===== config.mk =====
export PLATFORM = asap7
export DESIGN_NAME = id_ex_stage_flat
export DESIGN_NICKNAME = d
export VERILOG_FILES = /design/src/rtl/id_ex_stage_if.sv /design/src/rtl/id_ex_stage.sv /design/src/flat_wrapper.sv
export SDC_FILE = /design/constraint.sdc
export NUM_CORES = 1
export LEC_CHECK = 0
export BUFFER_PORTS_ARGS = -buffer_cell BUFx2_ASAP7_75t_R
export CORE_AREA = 1 1 24.9 25.1
export CORNER = BC
export DETAILED_ROUTE_END_ITERATION = 10
export DIE_AREA = 0 0 25.9 26.1
export PLACE_DENSITY = 0.78
export SLEW_MARGIN = 0
export SYNTH_ARGS = -nofsm -noshare
export SYNTH_HDL_FRONTEND = slang
export SYNTH_SLANG_ARGS = --single-unit

===== constraint.sdc =====
# times in ps, capacitances in fF
create_clock -name clk_i -period 890 [get_ports clk_i]
set_input_delay 178 -clock clk_i [delete_from_list [all_inputs] [get_ports clk_i]]
set_output_delay 178 -clock clk_i [all_outputs]
set_load 5 [all_outputs]

===== src/rtl/id_ex_stage_if.sv =====
// Decode-to-execute issue bus: decode offer, register file reads, bypass sources,
// flush, and the registered execute-side outputs of id_ex_stage.
interface id_ex_stage_if #(
    parameter int unsigned XLEN = 64
);
    logic            dec_valid_i;
    logic            dec_ready_o;
    logic [XLEN-1:0] dec_pc_i;
    logic [XLEN-1:0] dec_imm_i;
    logic [4:0]      dec_rs1_addr_i;
    logic [4:0]      dec_rs2_addr_i;
    logic [4:0]      dec_rd_addr_i;
    logic            dec_rd_wen_i;
    logic            dec_is_load_i;
    logic            dec_is_store_i;
    logic [1:0]      dec_opa_sel_i;
    logic            dec_opb_sel_i;
    logic [3:0]      dec_alu_func_i;

    logic [XLEN-1:0] rf_rs1_data_i;
    logic [XLEN-1:0] rf_rs2_data_i;
    logic [XLEN-1:0] alu_res_i;

    logic            exm_valid_i;
    logic            exm_rd_wen_i;
    logic            exm_is_load_i;
    logic [4:0]      exm_rd_addr_i;
    logic [XLEN-1:0] exm_rd_data_i;

    logic            wb_valid_i;
    logic            wb_rd_wen_i;
    logic [4:0]      wb_rd_addr_i;
    logic [XLEN-1:0] wb_rd_data_i;

    logic            flush_i;

    logic            ex_valid_o;
    logic            ex_ready_i;
    logic [XLEN-1:0] opr_a_o;
    logic [XLEN-1:0] opr_b_o;
    logic [3:0]      alu_func_o;
    logic [XLEN-1:0] ex_rs2_data_o;
    logic [XLEN-1:0] ex_pc_o;
    logic [4:0]      ex_rd_addr_o;
    logic            ex_rd_wen_o;
    logic            ex_is_load_o;
    logic            ex_is_store_o;

    // Pipeline environment (decode, RF, downstream stages)
    modport master (
        output dec_valid_i, dec_pc_i, dec_imm_i, dec_rs1_addr_i, dec_rs2_addr_i,
               dec_rd_addr_i, dec_rd_wen_i, dec_is_load_i, dec_is_store_i,
               dec_opa_sel_i, dec_opb_sel_i, dec_alu_func_i,
               rf_rs1_data_i, rf_rs2_data_i, alu_res_i,
               exm_valid_i, exm_rd_wen_i, exm_is_load_i, exm_rd_addr_i, exm_rd_data_i,
               wb_valid_i, wb_rd_wen_i, wb_rd_addr_i, wb_rd_data_i,
               flush_i, ex_ready_i,
        input  dec_ready_o, ex_valid_o, opr_a_o, opr_b_o, alu_func_o, ex_rs2_data_o,
               ex_pc_o, ex_rd_addr_o, ex_rd_wen_o, ex_is_load_o, ex_is_store_o
    );

    // The issue stage itself
    modport slave (
        input  dec_valid_i, dec_pc_i, dec_imm_i, dec_rs1_addr_i, dec_rs2_addr_i,
               dec_rd_addr_i, dec_rd_wen_i, dec_is_load_i, dec_is_store_i,
               dec_opa_sel_i, dec_opb_sel_i, dec_alu_func_i,
               rf_rs1_data_i, rf_rs2_data_i, alu_res_i,
               exm_valid_i, exm_rd_wen_i, exm_is_load_i, exm_rd_addr_i, exm_rd_data_i,
               wb_valid_i, wb_rd_wen_i, wb_rd_addr_i, wb_rd_data_i,
               flush_i, ex_ready_i,
        output dec_ready_o, ex_valid_o, opr_a_o, opr_b_o, alu_func_o, ex_rs2_data_o,
               ex_pc_o, ex_rd_addr_o, ex_rd_wen_o, ex_is_load_o, ex_is_store_o
    );
endinterface


===== src/rtl/id_ex_stage.sv =====
// ID/EX issue register: operand selection with three-level bypass, load-use stall,
// single-entry valid/ready hold with flush and synchronous reset.
module id_ex_stage #(
    parameter int unsigned XLEN = 64
) (
    input  logic         clk_i,
    input  logic         rst_i,
    id_ex_stage_if.slave bus
);
    logic            ex_fire;
    logic            held_fwd;
    logic            exm_fwd;
    logic            wb_fwd;
    logic            held_ld;
    logic            exm_ld;
    logic            rs1_used;
    logic            rs2_used;
    logic            rs1_hazard;
    logic            rs2_hazard;
    logic            stall;
    logic            ready;
    logic            capture;
    logic [XLEN-1:0] rs1_fwd;
    logic [XLEN-1:0] rs2_fwd;
    logic [XLEN-1:0] opa_val;
    logic [XLEN-1:0] opb_val;

    // Bypass selection, hazard detection and handshake
    always_comb begin
        ex_fire  = bus.ex_valid_o & bus.ex_ready_i;
        held_fwd = ex_fire & bus.ex_rd_wen_o & ~bus.ex_is_load_o;
        exm_fwd  = bus.exm_valid_i & bus.exm_rd_wen_i & ~bus.exm_is_load_i;
        wb_fwd   = bus.wb_valid_i & bus.wb_rd_wen_i;
        held_ld  = bus.ex_valid_o & bus.ex_is_load_o & bus.ex_rd_wen_o;
        exm_ld   = bus.exm_valid_i & bus.exm_is_load_i & bus.exm_rd_wen_i;
        rs1_used = (bus.dec_opa_sel_i == 2'd0);
        rs2_used = ~bus.dec_opb_sel_i | bus.dec_is_store_i;

        rs1_fwd = bus.rf_rs1_data_i;
        if (bus.dec_rs1_addr_i != 5'd0) begin
            if (held_fwd && bus.ex_rd_addr_o == bus.dec_rs1_addr_i)
                rs1_fwd = bus.alu_res_i;
            else if (exm_fwd && bus.exm_rd_addr_i == bus.dec_rs1_addr_i)
                rs1_fwd = bus.exm_rd_data_i;
            else if (wb_fwd && bus.wb_rd_addr_i == bus.dec_rs1_addr_i)
                rs1_fwd = bus.wb_rd_data_i;
        end

        rs2_fwd = bus.rf_rs2_data_i;
        if (bus.dec_rs2_addr_i != 5'd0) begin
            if (held_fwd && bus.ex_rd_addr_o == bus.dec_rs2_addr_i)
                rs2_fwd = bus.alu_res_i;
            else if (exm_fwd && bus.exm_rd_addr_i == bus.dec_rs2_addr_i)
                rs2_fwd = bus.exm_rd_data_i;
            else if (wb_fwd && bus.wb_rd_addr_i == bus.dec_rs2_addr_i)
                rs2_fwd = bus.wb_rd_data_i;
        end

        rs1_hazard = rs1_used && (bus.dec_rs1_addr_i != 5'd0) &&
                     ((held_ld && bus.ex_rd_addr_o == bus.dec_rs1_addr_i) ||
                      (exm_ld && bus.exm_rd_addr_i == bus.dec_rs1_addr_i));
        rs2_hazard = rs2_used && (bus.dec_rs2_addr_i != 5'd0) &&
                     ((held_ld && bus.ex_rd_addr_o == bus.dec_rs2_addr_i) ||
                      (exm_ld && bus.exm_rd_addr_i == bus.dec_rs2_addr_i));
        stall   = rs1_hazard | rs2_hazard;
        ready   = (~bus.ex_valid_o | bus.ex_ready_i) & ~stall & ~bus.flush_i;
        capture = bus.dec_valid_i & ready;

        case (bus.dec_opa_sel_i)
            2'd0:    opa_val = rs1_fwd;
            2'd1:    opa_val = bus.dec_pc_i;
            default: opa_val = '0;
        endcase
        opb_val = bus.dec_opb_sel_i ? bus.dec_imm_i : rs2_fwd;
    end

    assign bus.dec_ready_o = ready;

    // Issue register: reset > flush > capture > drain > hold
    always_ff @(posedge clk_i) begin
        if (rst_i) begin
            bus.ex_valid_o    <= 1'b0;
            bus.opr_a_o       <= '0;
            bus.opr_b_o       <= '0;
            bus.alu_func_o    <= '0;
            bus.ex_rs2_data_o <= '0;
            bus.ex_pc_o       <= '0;
            bus.ex_rd_addr_o  <= '0;
            bus.ex_rd_wen_o   <= 1'b0;
            bus.ex_is_load_o  <= 1'b0;
            bus.ex_is_store_o <= 1'b0;
        end else if (bus.flush_i) begin
            bus.ex_valid_o <= 1'b0;
        end else if (capture) begin
            bus.ex_valid_o    <= 1'b1;
            bus.opr_a_o       <= opa_val;
            bus.opr_b_o       <= opb_val;
            bus.alu_func_o    <= bus.dec_alu_func_i;
            bus.ex_rs2_data_o <= rs2_fwd;
            bus.ex_pc_o       <= bus.dec_pc_i;
            bus.ex_rd_addr_o  <= bus.dec_rd_addr_i;
            bus.ex_rd_wen_o   <= bus.dec_rd_wen_i;
            bus.ex_is_load_o  <= bus.dec_is_load_i;
            bus.ex_is_store_o <= bus.dec_is_store_i;
        end else if (ex_fire) begin
            bus.ex_valid_o <= 1'b0;
        end
    end
endmodule


===== src/flat_wrapper.sv =====
// flat-port wrapper written by rule: the top's interface ports become plain ports
module id_ex_stage_flat 
#(
    parameter int unsigned XLEN = 64
)
  (clk_i, rst_i, bus_dec_valid_i, bus_dec_pc_i, bus_dec_imm_i, bus_dec_rs1_addr_i, bus_dec_rs2_addr_i, bus_dec_rd_addr_i, bus_dec_rd_wen_i, bus_dec_is_load_i, bus_dec_is_store_i, bus_dec_opa_sel_i, bus_dec_opb_sel_i, bus_dec_alu_func_i, bus_rf_rs1_data_i, bus_rf_rs2_data_i, bus_alu_res_i, bus_exm_valid_i, bus_exm_rd_wen_i, bus_exm_is_load_i, bus_exm_rd_addr_i, bus_exm_rd_data_i, bus_wb_valid_i, bus_wb_rd_wen_i, bus_wb_rd_addr_i, bus_wb_rd_data_i, bus_flush_i, bus_ex_ready_i, bus_dec_ready_o, bus_ex_valid_o, bus_opr_a_o, bus_opr_b_o, bus_alu_func_o, bus_ex_rs2_data_o, bus_ex_pc_o, bus_ex_rd_addr_o, bus_ex_rd_wen_o, bus_ex_is_load_o, bus_ex_is_store_o);
  id_ex_stage_if #(.XLEN(XLEN)) bus_i ();
  input  logic clk_i;
  input  logic rst_i;
  input wire logic [$bits(bus_i.dec_valid_i)-1:0] bus_dec_valid_i;
  input wire logic [$bits(bus_i.dec_pc_i)-1:0] bus_dec_pc_i;
  input wire logic [$bits(bus_i.dec_imm_i)-1:0] bus_dec_imm_i;
  input wire logic [$bits(bus_i.dec_rs1_addr_i)-1:0] bus_dec_rs1_addr_i;
  input wire logic [$bits(bus_i.dec_rs2_addr_i)-1:0] bus_dec_rs2_addr_i;
  input wire logic [$bits(bus_i.dec_rd_addr_i)-1:0] bus_dec_rd_addr_i;
  input wire logic [$bits(bus_i.dec_rd_wen_i)-1:0] bus_dec_rd_wen_i;
  input wire logic [$bits(bus_i.dec_is_load_i)-1:0] bus_dec_is_load_i;
  input wire logic [$bits(bus_i.dec_is_store_i)-1:0] bus_dec_is_store_i;
  input wire logic [$bits(bus_i.dec_opa_sel_i)-1:0] bus_dec_opa_sel_i;
  input wire logic [$bits(bus_i.dec_opb_sel_i)-1:0] bus_dec_opb_sel_i;
  input wire logic [$bits(bus_i.dec_alu_func_i)-1:0] bus_dec_alu_func_i;
  input wire logic [$bits(bus_i.rf_rs1_data_i)-1:0] bus_rf_rs1_data_i;
  input wire logic [$bits(bus_i.rf_rs2_data_i)-1:0] bus_rf_rs2_data_i;
  input wire logic [$bits(bus_i.alu_res_i)-1:0] bus_alu_res_i;
  input wire logic [$bits(bus_i.exm_valid_i)-1:0] bus_exm_valid_i;
  input wire logic [$bits(bus_i.exm_rd_wen_i)-1:0] bus_exm_rd_wen_i;
  input wire logic [$bits(bus_i.exm_is_load_i)-1:0] bus_exm_is_load_i;
  input wire logic [$bits(bus_i.exm_rd_addr_i)-1:0] bus_exm_rd_addr_i;
  input wire logic [$bits(bus_i.exm_rd_data_i)-1:0] bus_exm_rd_data_i;
  input wire logic [$bits(bus_i.wb_valid_i)-1:0] bus_wb_valid_i;
  input wire logic [$bits(bus_i.wb_rd_wen_i)-1:0] bus_wb_rd_wen_i;
  input wire logic [$bits(bus_i.wb_rd_addr_i)-1:0] bus_wb_rd_addr_i;
  input wire logic [$bits(bus_i.wb_rd_data_i)-1:0] bus_wb_rd_data_i;
  input wire logic [$bits(bus_i.flush_i)-1:0] bus_flush_i;
  input wire logic [$bits(bus_i.ex_ready_i)-1:0] bus_ex_ready_i;
  output wire logic [$bits(bus_i.dec_ready_o)-1:0] bus_dec_ready_o;
  output wire logic [$bits(bus_i.ex_valid_o)-1:0] bus_ex_valid_o;
  output wire logic [$bits(bus_i.opr_a_o)-1:0] bus_opr_a_o;
  output wire logic [$bits(bus_i.opr_b_o)-1:0] bus_opr_b_o;
  output wire logic [$bits(bus_i.alu_func_o)-1:0] bus_alu_func_o;
  output wire logic [$bits(bus_i.ex_rs2_data_o)-1:0] bus_ex_rs2_data_o;
  output wire logic [$bits(bus_i.ex_pc_o)-1:0] bus_ex_pc_o;
  output wire logic [$bits(bus_i.ex_rd_addr_o)-1:0] bus_ex_rd_addr_o;
  output wire logic [$bits(bus_i.ex_rd_wen_o)-1:0] bus_ex_rd_wen_o;
  output wire logic [$bits(bus_i.ex_is_load_o)-1:0] bus_ex_is_load_o;
  output wire logic [$bits(bus_i.ex_is_store_o)-1:0] bus_ex_is_store_o;
  assign bus_i.dec_valid_i = bus_dec_valid_i;
  assign bus_i.dec_pc_i = bus_dec_pc_i;
  assign bus_i.dec_imm_i = bus_dec_imm_i;
  assign bus_i.dec_rs1_addr_i = bus_dec_rs1_addr_i;
  assign bus_i.dec_rs2_addr_i = bus_dec_rs2_addr_i;
  assign bus_i.dec_rd_addr_i = bus_dec_rd_addr_i;
  assign bus_i.dec_rd_wen_i = bus_dec_rd_wen_i;
  assign bus_i.dec_is_load_i = bus_dec_is_load_i;
  assign bus_i.dec_is_store_i = bus_dec_is_store_i;
  assign bus_i.dec_opa_sel_i = bus_dec_opa_sel_i;
  assign bus_i.dec_opb_sel_i = bus_dec_opb_sel_i;
  assign bus_i.dec_alu_func_i = bus_dec_alu_func_i;
  assign bus_i.rf_rs1_data_i = bus_rf_rs1_data_i;
  assign bus_i.rf_rs2_data_i = bus_rf_rs2_data_i;
  assign bus_i.alu_res_i = bus_alu_res_i;
  assign bus_i.exm_valid_i = bus_exm_valid_i;
  assign bus_i.exm_rd_wen_i = bus_exm_rd_wen_i;
  assign bus_i.exm_is_load_i = bus_exm_is_load_i;
  assign bus_i.exm_rd_addr_i = bus_exm_rd_addr_i;
  assign bus_i.exm_rd_data_i = bus_exm_rd_data_i;
  assign bus_i.wb_valid_i = bus_wb_valid_i;
  assign bus_i.wb_rd_wen_i = bus_wb_rd_wen_i;
  assign bus_i.wb_rd_addr_i = bus_wb_rd_addr_i;
  assign bus_i.wb_rd_data_i = bus_wb_rd_data_i;
  assign bus_i.flush_i = bus_flush_i;
  assign bus_i.ex_ready_i = bus_ex_ready_i;
  assign bus_dec_ready_o = bus_i.dec_ready_o;
  assign bus_ex_valid_o = bus_i.ex_valid_o;
  assign bus_opr_a_o = bus_i.opr_a_o;
  assign bus_opr_b_o = bus_i.opr_b_o;
  assign bus_alu_func_o = bus_i.alu_func_o;
  assign bus_ex_rs2_data_o = bus_i.ex_rs2_data_o;
  assign bus_ex_pc_o = bus_i.ex_pc_o;
  assign bus_ex_rd_addr_o = bus_i.ex_rd_addr_o;
  assign bus_ex_rd_wen_o = bus_i.ex_rd_wen_o;
  assign bus_ex_is_load_o = bus_i.ex_is_load_o;
  assign bus_ex_is_store_o = bus_i.ex_is_store_o;
  id_ex_stage #(.XLEN(XLEN)) u_core (.clk_i(clk_i), .rst_i(rst_i), .bus(bus_i));
endmodule

After elaboration in Yosys (flattened, before gate mapping) --
Index checks and enable logic that the tools add are counted.
Storage, ports and cells: flip-flop bits (word level) 269, bits of input ports 493, output and inout bits 270, word-level logic and storage cells 73
Cells by class: eq/ne operators 7, muxes and demuxes 12, bitwise logic cells 22, reduce and logical (&&, ||, !) cells 22
Operators by type and width (count):
- $mux 64 | 9
- $pmux 64 s2 | 1
- $eq 5x5->1 | 6
- $logic_and 1x1->1 | 14
- $and 1x1->1 | 13
- $reduce_bool 5->1 | 2
- $not 1->1 | 6
- $or 1x1->1 | 3
- $eq 2x1->1 const B | 1
- $logic_not 2->1 | 1
- $logic_or 1x1->1 | 2
- $mux 1 | 2
- $reduce_and 2->1 | 1
- $reduce_bool 2->1 | 1
- $reduce_or 2->1 | 1

Logic depth before layout (Yosys ltp) --
Gate-level depths: netlist of the first run.
depth after elaboration 11, depth in mapped cells 13, gate-level depth less buffers 8

Least setup slack after synthesis of the first run --
No wires, ideal clock.
kind input -> output, from input port bus_dec_rs1_addr_i[3], to output port bus_dec_ready_o, arrival time 373.4 ps, data required time 712.0 ps, slack 338.6 ps, stages on the path 10, buffers on the path 5, cell sequence BUFx4f > OR4x1 > OR2x2 > BUFx6f > AND2x4 > AO221x2 > INVx2 > BUFx6f > BUFx2 > BUFx3
On the way: word-level cells in the longest chain between the ends 8, elaborated cells on any way between the ends 12, those cells by class 2 x eq/ne; 4 x bitwise; 6 x reduce/logical
Ends and longest elaborated chain:
- from (decl) | RTL line flat_wrapper.sv:13 | input wire logic [$bits(bus_i.dec_rs1_addr_i)-1:0] bus_dec_rs1_addr_i;
- $eq 5x5->1, on equally long branches | RTL line id_ex_stage.sv:60, id_ex_stage.sv:61
- $logic_and 1x1->1, on equally long branches | RTL line id_ex_stage.sv:60, id_ex_stage.sv:61
- $logic_or 1x1->1 | RTL line id_ex_stage.sv:60 | ((held_ld && bus.ex_rd_addr_o == bus.dec_rs1_addr_i) ||
- $logic_and 1x1->1 * | RTL line id_ex_stage.sv:59 | rs1_hazard = rs1_used && (bus.dec_rs1_addr_i != 5'd0) &&
- $or 1x1->1 * | RTL line id_ex_stage.sv:65 | stall = rs1_hazard | rs2_hazard;
- $not 1->1 * | RTL line id_ex_stage.sv:66 | ready = (~bus.ex_valid_o | bus.ex_ready_i) & ~stall & ~bus.flush_i;
- $and 1x1->1 * (2 in a row) | RTL line id_ex_stage.sv:66
- to (decl) | RTL line flat_wrapper.sv:36 | output wire logic [$bits(bus_i.dec_ready_o)-1:0] bus_dec_ready_o;
Mark *: on every way between the ends. The rest lies on a longest branch, timed or not.

Final worst setup path of the first run --
from input port bus_dec_rs1_addr_i[1], to output port bus_dec_ready_o
Same word-level chain as after synthesis.

==> impl_metrics.csv, run 1 <==
group,metric,value,unit
sta,slew_headroom,-0.0859,
place,portBuffers,762,
cts,numCtsBuffers,17,
synth,synth_top_area_share,0.284,
drt,vias,27800,
floorplan,start_util,0.486,
worst_setup_path,cp.required,712,ps
worst_setup_path,r2r_cells,9,
synth,synth_seq_cells,269,
floorplan,io_pins,763,
drt,route.m3.wl,5000,um
worst_setup_path,crit_fanout,62,
worst_setup_path,slowest_stage,"OR2x2",
worst_setup_path,cp.buffers_inverters,3,
drt,drc,0,
synth,ys_seq_area_frac,0.284,
sta,max_slew.worst_pin.slew,347,ps
floorplan,dieWidth,25.9,um
worst_setup_path,cp.arrival,450,ps
global_route,grt_first_pass_wirelength,15500,um
cells_and_area,diodes,0,
synth,yosysTopAreaCell,"DFFHQNx1",
synth,synth_comb_area_leader,"compound AO/OA/AOI/OAI gates",
cells_and_area,drive_gt1_frac,0.504,
global_route,grt_usage,0.188,
worst_setup_path,timing.rr.end,"u_core.bus.opr_b_o[24]",
worst_setup_path,slowest_delay,72,ps
synth,synth_area_leaders,"DFFHQNx1 28%, OA211x2 12%, AOI211x1 8.5%",
drt,wl_m2,3070,um
cts,clockBufferDepth,3,
synth,synth_common_cells,"310 x INVx1, 279 x OA211x2, 269 x DFFHQNx1",
drt,post_drt_wl_per_cell,3.74,um
sta,setup_viol,0,
cells_and_area,area_growth,17.8,%
floorplan,floorplan.die_area,676,um2
floorplan,chipHeight,26.1,um
drt,first_pass_iters,5,
cts,path_clk_slew,15,ps
synth,synthesis.area,276,um2
cts,cts_setup_buffers,0,
synth,synth_fa_ha_area_frac,0,
sta,max_freq,1590,MHz
drt,drtIter0Drc,832,
synth,yosysMostFrequentCell,"INVx1",
drt,drt_wl_total,11200,um
sta,fin_skew,9.70,ps
cts,clock_sinks,269,
global_route,grt_pass1_vias,24500,
synth,syn_nets,2759,
drt,wl_m4,2070,um
synth,async_reset_ff_frac,0,
synth,synth-simple-area-share,0.176,
status,violations,"slew limit",
global_route,grt_max_degree,104,
worst_setup_path,end_kind,"primary output",
worst_setup_path,path_class,"input pin to primary output",
min_path,hold_path.startpoint,"u_core.bus.opr_b_o[26]",
run,drv_cap,0,
worst_setup_path,crit_path_start_kind,"input pin",
power_and_ir_drop,power.leakage,198,nW
min_path,hold_path.class,"flop to flop",
sta,slew_viol_final,32,
cts,cts_tree,"built",
synth,synthXorXnorAreaFrac,0.0152,
synth,yosys_warnings,1,
cts,clockRootBuffer,"BUFx8",
sta,hold_viol,0,
sta,rsz0062_at_grt,"no",
sta,min_period,628,ps
status,outcome,"finished, violations left",
synth,synth-main-ff-cell,"DFFHQNx1",
worst_setup_path,cp_common_cell,"BUFx2",
place,dp_hpwl,8110,um
power_and_ir_drop,max-vdd-ir-drop,1.76,mV
synth,synthCells,2266,
worst_setup_path,critPathTopFamily,"simple AND/OR/NAND/NOR gates",
floorplan,rows,88,
cts,cts_hold_buf,0,
worst_setup_path,rrSetupSlack,425,ps
min_path,hold_end,"u_core.bus.opr_b_o[26]",
global_route,grt_overflow,0,
cts,post_cts_resized,0,
synth,synth_cell_types,39,
cells_and_area,fin_nets,3299,
min_path,min_delay_path_depth,1,
worst_setup_path,rr_startpoint,"u_core.bus.ex_rd_addr_o[0]",
cts,ctsHtreeMaxLevel,1,
power_and_ir_drop,power,0.00127,W
sta,fin_setup_tns,0,ps
sta,fin_crit_sh,0.705,
place,gp_congestion,0.640,
synth,syn_avg_cell_area,0.122,um2
power_and_ir_drop,p_per_area,3900,nW/um2
synth,synth-compound-area-share,0.399,
drt,via_per_inst,9.31,
drt,ant_nets,0,
floorplan,core,567,um2
worst_setup_path,path_cells,"BUFx2, OR4x1, OR2x2, AND2x4, AO221x2, INVx2, BUFx2",
cts,clk_latency,70,ps
-- layout by cell type, fill, tap and decap left out, types with 5 or more instances in the layout --
master and n:
NAND2x1 150, OA211x2 279, OR2x2 8, XNOR2x2 15, OA21x2 125, AOI211x1 134, BUFx3 20, AND3x1 78
OR3x1 23, BUFx2 762, AOI21x1 5, XOR2x2 10, AO32x1 10, AO222x2 48, AND2x2 107, INVx1 309
AND4x1 66, AND5x1 62, NOR2x1 6, DFFHQNx1 269, AO221x1 102, AO21x1 176, BUFx16f 14
-- worst max path at each step --
stage	start	to	slack, ps	cells after the start
floorplan	bus_dec_rs1_addr_i[3]	bus_dec_ready_o	339	10
CTS	bus_dec_rs1_addr_i[1]	bus_dec_ready_o	269	7
finish	bus_dec_rs1_addr_i[1]	bus_dec_ready_o	262	7
global route	bus_dec_rs1_addr_i[1]	bus_dec_ready_o	260	7
global placement	bus_dec_rs1_addr_i[1]	u_core.bus.opr_a_o[25]	271	9
detailed placement	bus_dec_rs1_addr_i[1]	u_core.bus.opr_a_o[32]	265	9
-- kinds of logic after synthesis --
| logic type | Yosys count |
|---|---|
| flip-flops | 269 |
| AND/OR/NAND/NOR | 514 |
| XOR/XNOR | 26 |
| buffers and inverters | 572 |
| AO/OA/AOI/OAI | 885 |
-- registers in the layout (all words and copies together) (netlist names) --
register                  count
u_core.bus.ex_rs2_data_o     64
u_core.bus.ex_pc_o           64
u_core.bus.opr_b_o           64
u_core.bus.ex_rd_addr_o       5
u_core.bus.ex_rd_wen_o        1
u_core.bus.opr_a_o           64
u_core.bus.ex_valid_o         1
u_core.bus.ex_is_store_o      1
u_core.bus.alu_func_o         4
u_core.bus.ex_is_load_o       1
-- report_power, final --
part / switching (W) / total (W) / leakage [nW] / internal (W)
clock network: 0.000180 / 0.000391 / 6.92 / 0.000211
logic: 0.000208 / 0.000371 / 147 / 0.000163
registers: 0.0000126 / 0.000505 / 43.7 / 0.000493
total: 0.000400 / 0.00127 / 198 / 0.000866
-- per-stage QoR --
stage          setup WS (ps)   util  std cells  instance area (um2)  hold WS (ps)
3_5_place_dp             265  0.560       2963                  318          40.0
5_1_grt                  260  0.573       2990                  325          41.9
3_3_place_gp             271  0.560       2963                  318          40.2
4_1_cts                  269  0.573       2990                  325          40.8
2_1_floorplan            339      -       2266                  276          39.0
6_report                 262  0.573       2990                  325          40.4
-- metal layers --
| metal | track usage | share of wire |
|---|---|---|
| M7 | 0 | 0 |
| M5 | 0.0935 | 0.091 |
| M3 | 0.370 | 0.45 |
| M2 | 0.364 | 0.27 |
| M6 | 0 | 0.0013 |
| M4 | 0.0952 | 0.19 |
-- layout make-up --
cell class	instances	area (um2)
clock inverters	3	0.831
multi-input cells	1425	163
well taps	176	5.13
repair buffers	782	57.4
clock buffers	24	6.55
flip-flops and latches	269	78.4
fillers	2928	242
inverters	311	13.6
Note: power is estimated with default switching activity, not from simulation.
==> inputs of run 2 (changes only) <==
==> constraint.sdc (replaced) <==
# times in ps, capacitances in fF
create_clock -name clk_i -period 610 [get_ports clk_i]
set_input_delay 122 -clock clk_i [delete_from_list [all_inputs] [get_ports clk_i]]
set_output_delay 122 -clock clk_i [all_outputs]
set_load 5 [all_outputs]
==> impl_metrics.csv, run 2 (same netlist as run 1, synthesis figures left out) <==
group,metric,value,unit
global_route,grt_pass1_vias,24700,
worst_setup_path,cp.required,488,ps
cts,clock_sinks,269,
cells_and_area,fin_nets,3307,
power_and_ir_drop,swShare,0.316,
cells_and_area,area_growth,18.1,%
power_and_ir_drop,p_int,0.00126,W
cts,cts_setup_buffers,0,
power_and_ir_drop,power,0.00184,W
cts,clk_latency,69,ps
place,pre_cts_ws,173,ps
sta,rsz0062_at_grt,"no",
cells_and_area,layout_commonest_cell,"BUFx2",
sta,max_slew.worst_pin.slew,286,ps
drt,wl_m4,2140,um
worst_setup_path,path_class,"input pin to primary output",
power_and_ir_drop,p_seq_frac,0.401,
min_path,hold_path.startpoint,"u_core.bus.opr_b_o[5]",
global_route,grt_overflow,0,
drt,drt_wl_total,11500,um
floorplan,floorplan.die_area,676,um2
sta,slew_viol_final,0,
worst_setup_path,cp.arrival,306,ps
status,outcome,"finished, final reports clean",
floorplan,start_util,0.486,
sta,fin_skew,8.71,ps
run,drv_cap,0,
power_and_ir_drop,p_switching,0.000581,W
sta,max_freq,2340,MHz
worst_setup_path,crit_fanout,11,
min_path,hold_path.class,"flop to flop",
floorplan,dieWidth,25.9,um
drt,ant_nets,0,
drt,first_pass_iters,6,
drt,post_drt_wl_per_cell,3.83,um
drt,via_per_inst,9.23,
drt,vias,27700,
cts,cts_tree,"built",
cells_and_area,diodes,0,
sta,hold_viol,0,
cts,cts_hold_buf,0,
place,dp_hpwl,8540,um
drt,drc,0,
global_route,grt_max_degree,100,
drt,wl_m2,3060,um
floorplan,chipHeight,26.1,um
global_route,grt_first_pass_wirelength,15900,um
floorplan,core,567,um2
sta,min_period,428,ps
power_and_ir_drop,combPwrFrac,0.295,
cts,numCtsBuffers,16,
worst_setup_path,crit_path_start_kind,"input pin",
sta,timing.final.ws_setup,182,ps
floorplan,io_pins,763,
global_route,grt_usage,0.195,
place,gp_congestion,0.635,
cts,path_clk_slew,15,ps
cts,clockBufferDepth,3,
worst_setup_path,crit_start,"bus_dec_rs2_addr_i[4]",
cts,ctsHtreeMaxLevel,1,
sta,fin_setup_tns,0,ps
worst_setup_path,rr_startpoint,"u_core.bus.ex_rd_addr_o[1]",
power_and_ir_drop,power.leakage,199,nW
cts,clockRootBuffer,"BUFx8",
sta,setup_viol,0,
power_and_ir_drop,max-vdd-ir-drop,3.26,mV
sta,fin_crit_sh,0.702,
cells_and_area,drive_gt1_frac,0.505,
power_and_ir_drop,pwr-share-clk,0.304,
drt,drtIter0Drc,890,
place,portBuffers,762,
cells_and_area,mostFrequentLayoutCells,"764 x BUFx2, 309 x INVx1, 279 x OA211x2",
cts,post_cts_resized,0,
cells_and_area,final_core_util,0.574,
power_and_ir_drop,p_per_area,5640,nW/um2
drt,route.m3.wl,5350,um
floorplan,rows,88,
sta,slew_headroom,0.106,
worst_setup_path,end_kind,"primary output",
run 2: cell types whose count changed in the layout (fill, tap and decap cells not counted):
| cell | previous run | this run |
|---|---|---|
| CKINVDCx14 | 1 | 0 |
| BUFx2 | 762 | 764 |
| INVx6 | 0 | 1 |
| INVx3 | 1 | 3 |
| BUFx6f | 1 | 6 |
| BUFx3 | 20 | 23 |
| CKINVDCx10 | 1 | 0 |
| BUFx16f | 14 | 15 |
| BUFx4f | 3 | 1 |
run 2: final cells by class:
class | instances | area, um2
fillers | 2921 | 241
multi-input cells | 1425 | 163
flip-flops and latches | 269 | 78.4
repair buffers | 791 | 58.7
inverters | 311 | 13.6
clock buffers | 24 | 6.46
well taps | 176 | 5.13
clock inverters | 4 | 0.335
run 2: through the flow:
stage	hold slack (ps)	instance area, um2	std cells
2_1_floorplan	39.0	276	2266
3_3_place_gp	40.3	319	2971
3_5_place_dp	40.0	319	2971
4_1_cts	40.8	325	2999
5_1_grt	41.7	326	3000
6_report	40.7	326	3000
run 2: final timing paths:
| path | to | slack, ps | depth (start not counted) |
|---|---|---|---|
| hold / removal | u_core.bus.opr_b_o[5] | 41 | 1 |
| setup reg to reg | u_core.bus.opr_b_o[37] | 226 | 9 |
| hold reg to reg | u_core.bus.opr_b_o[5] | 41 | 1 |
| setup / recovery | bus_dec_ready_o | 182 | 7 |
run 2: power by group through the flow:
stage	logic (W)	registers, W	clock network [W]
2_1_floorplan	0.000363	0.000755	0
3_3_place_gp	0.000530	0.000757	0
3_5_place_dp	0.000534	0.000757	0
4_1_cts	0.000535	0.000737	0.000556
5_1_grt	0.000556	0.000737	0.000574
6_report	0.000543	0.000737	0.000558
run 2: metal layers:
| metal | share of wire | track usage |
|---|---|---|
| M7 | 0.0018 | 0.00316 |
| M6 | 0.00035 | 0.000459 |
| M5 | 0.081 | 0.0821 |
| M4 | 0.19 | 0.102 |
| M3 | 0.46 | 0.399 |
| M2 | 0.27 | 0.367 |
run 2: worst max-delay path, cell delays in order:
cell	delay (ps)
BUFx2	19
XOR2x2	29
AND5x1	32
AO32x1	19
AO221x2	31
INVx2	21
BUFx2	28
==> inputs of run 3 (changes only) <==
--- a/config.mk
+++ b/config.mk
@@ -5,12 +5,12 @@
 export SDC_FILE = /design/constraint.sdc
 export NUM_CORES = 1
 export LEC_CHECK = 0
+export ABC_AREA = 1
 export BUFFER_PORTS_ARGS = -buffer_cell BUFx2_ASAP7_75t_R
-export CORE_AREA = 1 1 24.9 25.1
+export CORE_UTILIZATION = 55
 export CORNER = BC
 export DETAILED_ROUTE_END_ITERATION = 10
-export DIE_AREA = 0 0 25.9 26.1
-export PLACE_DENSITY = 0.78
+export PLACE_DENSITY = 0.84
 export SLEW_MARGIN = 0
 export SYNTH_ARGS = -nofsm -noshare
 export SYNTH_HDL_FRONTEND = slang
==> constraint.sdc (replaced) <==
# times in ps, capacitances in fF
create_clock -name clk_i -period 405 [get_ports clk_i]
set_input_delay 81 -clock clk_i [delete_from_list [all_inputs] [get_ports clk_i]]
set_output_delay 81 -clock clk_i [all_outputs]
set_load 5 [all_outputs]
==> impl_metrics.csv, run 3 <==
group,metric,value,unit
run,drv_cap,0,
power_and_ir_drop,combPwrFrac,0.321,
cells_and_area,fin_area,401,um2
floorplan,chipHeight,27.0,um
power_and_ir_drop,p_int,0.00187,W
cells_and_area,mostFrequentLayoutCells,"762 x BUFx2, 556 x AOI21x1, 465 x NAND2x1",
cts,clk_latency,69,ps
worst_setup_path,slowest_stage,"DFFHQNx1",
drt,drtIter0Drc,559,
worst_setup_path,rrSetupSlack,62,ps
drt,ant_nets,0,
cts,post_cts_resized,0,
power_and_ir_drop,p_per_area,7180,nW/um2
status,violations,"slew limit",
drt,drc,0,
sta,max_slew.worst_pin.slew,334,ps
worst_setup_path,path_cells,"XOR2x2, AND3x2, NAND2x1, NOR2x1, OAI21x1, NAND2x2, NOR2x2, BUFx6f, AO21x1, AOI21x1",
place,portBuffers,762,
cts,clockRootBuffer,"BUFx8",
min_path,min_delay_path_depth,2,
status,outcome,"finished, violations left",
cts,clock_sinks,269,
floorplan,dieWidth,27.0,um
worst_setup_path,crit_fanout,76,
place,gp_congestion,0.661,
sta,min_period,343,ps
floorplan,rows,92,
floorplan,io_pins,763,
sta,fin_skew,6.93,ps
power_and_ir_drop,swShare,0.349,
sta,rsz0062_at_grt,"no",
global_route,grt_overflow,0,
synth,yosysTopAreaCell,"DFFHQNx1",
cts,cts_tree,"built",
drt,via_per_inst,8.03,
global_route,grt_first_pass_wirelength,16200,um
sta,hold_viol,0,
sta,slew_headroom,-0.0437,
cells_and_area,layout_commonest_cell,"BUFx2",
sta,timing.hold.ws,20.5,ps
worst_setup_path,crit_path_start_kind,"flop",
worst_setup_path,r2r_cells,10,
cells_and_area,area_growth,16.9,%
sta,slew_viol_final,16,
cts,cts_setup_buffers,0,
cells_and_area,drive_gt1_frac,0.286,
synth,syn_avg_cell_area,0.113,um2
power_and_ir_drop,p_switching,0.00100,W
cts,numCtsBuffers,17,
min_path,hold_path.startpoint,"bus_flush_i",
floorplan,start_util,0.555,
synth,synth-main-ff-cell,"DFFHQNx1",
drt,post_drt_wl_per_cell,2.91,um
place,place_area,394,um2
synth,yosys_warnings,1,
cells_and_area,fin_nets,4141,
worst_setup_path,slowest_delay,48,ps
synth,synth_top_area_share,0.229,
worst_setup_path,timing.rr.end,"u_core.bus.ex_rs2_data_o[33]",
synth,synth_area_leaders,"DFFHQNx1 23%, AOI21x1 19%, NAND2x1 12%",
floorplan,floorplan.die_area,727,um2
synth,synth_seq_cells,269,
drt,vias,30900,
synth,async_reset_ff_frac,0,
worst_setup_path,rr_startpoint,"u_core.bus.ex_rd_addr_o[2]",
synth,synthCells,3036,
cts,path_clk_slew,14,ps
sta,max_freq,2910,MHz
sta,setup_viol,0,
worst_setup_path,end_kind,"flop",
sta,fin_setup_tns,0,ps
synth,synthesis.area,343,um2
cts,ctsHtreeMaxLevel,1,
power_and_ir_drop,pwr-share-clk,0.299,
min_path,hold_end,"u_core.bus.ex_valid_o",
power_and_ir_drop,max-vdd-ir-drop,3.37,mV
synth,synth_cell_types,30,
drt,first_pass_iters,4,
place,dp_hpwl,8930,um
global_route,grt_max_degree,124,
power_and_ir_drop,p_seq_frac,0.380,
synth,ys_seq_area_frac,0.229,
cts,cts_hold_buf,0,
global_route,grt_usage,0.178,
synth,syn_nets,3529,
power_and_ir_drop,power.leakage,252,nW
synth,yosysMostFrequentCell,"AOI21x1",
cts,clockBufferDepth,3,
worst_setup_path,cp.required,457,ps
floorplan,core,618,um2
drt,drt_wl_total,11200,um
global_route,grt_pass1_vias,27100,
cells_and_area,diodes,0,
sta,fin_crit_sh,0.848,
min_path,hold_path.class,"input pin to flop",
synth,synth_common_cells,"556 x AOI21x1, 468 x NAND2x1, 405 x INVx1",
worst_setup_path,cp.arrival,396,ps
worst_setup_path,path_class,"flop to flop",
-- run 3: changes by cell type after synthesis, sizes merged, moves of 63 or more --
cell	previous run	this run
AOI21	5	556
NAND2	151	469
OAI21	1	307
OA211	279	1
AO21	177	336
AOI211	134	4
NOR3	0	115
AO221	103	0
OA21	125	22
INV	311	407
AND4	68	3
AND5	63	0
NAND3	3	66
-- run 3: how the worst max path moves through the flow --
stage                                     startpoint                      endpoint  slack (ps)
after global routing      u_core.bus.ex_rd_addr_o[2]               bus_dec_ready_o          54
final                     u_core.bus.ex_rd_addr_o[2]  u_core.bus.ex_rs2_data_o[33]          62
after CTS                 u_core.bus.ex_rd_addr_o[2]               bus_dec_ready_o          56
after detailed placement       bus_dec_rs1_addr_i[3]         u_core.bus.opr_a_o[8]          64
after floorplan                bus_dec_rs1_addr_i[1]               bus_dec_ready_o          90
after global placement         bus_dec_rs2_addr_i[2]  u_core.bus.ex_rs2_data_o[29]          67
-- run 3: cells by family after synthesis --
logic type,Yosys count,synth area share
and+or+nand+nor,834,0.252
DFF,269,0.229
buffers and inverters,672,0.115
xor gates and xnor gates,32,0.0150
AOI/OAI and AO/OA,1229,0.389
-- run 3: layout make-up --
| type | count | area (um2) |
|---|---|---|
| Multi-Input combinational cell | 2095 | 226 |
| Fill cell | 3182 | 217 |
| Sequential cell | 269 | 78.4 |
| Timing Repair Buffer | 858 | 65.9 |
| Inverter | 407 | 17.9 |
| Clock buffer | 25 | 6.49 |
| Tap cell | 184 | 5.37 |
| Clock inverter | 5 | 0.991 |
-- run 3: per-stage QoR --
stage                     utilization  power, W  std cells  worst slack, ps
after floorplan                     -   0.00176       3036             90.2
after global placement          0.636   0.00204       3813             66.6
after detailed placement        0.636   0.00204       3813             63.7
after CTS                       0.649   0.00287       3843             56.1
after global routing            0.649   0.00293       3843             53.6
final                           0.649   0.00288       3843             61.6
-- run 3: critical path, delay by kind of cell (launching register included) --
kind | cells | cell delay, ps
simple gates | 5 | 77
compound gates | 3 | 68
flops | 1 | 48
xor+xnor | 1 | 29
buf+inv | 1 | 22
-- run 3: power groups by stage --
stage	registers, W	logic, W	clock network (W)
final	0.00109	0.000924	0.000861
after global routing	0.00110	0.000952	0.000886
after CTS	0.00110	0.000915	0.000859
after detailed placement	0.00113	0.000913	0
after global placement	0.00113	0.000909	0
after floorplan	0.00112	0.000642	0
-- run 3: layer usage --
layer | vias to the layer above | track usage | wire (um)
M3 | 3038 | 0.319 | 4790
M6 | 2 | 0 | 3
M2 | 16100 | 0.409 | 3660
M4 | 583 | 0.0841 | 2000
M7 | - | 0 | 2
M5 | 6 | 0.0653 | 732
M1 | 11200 | - | -
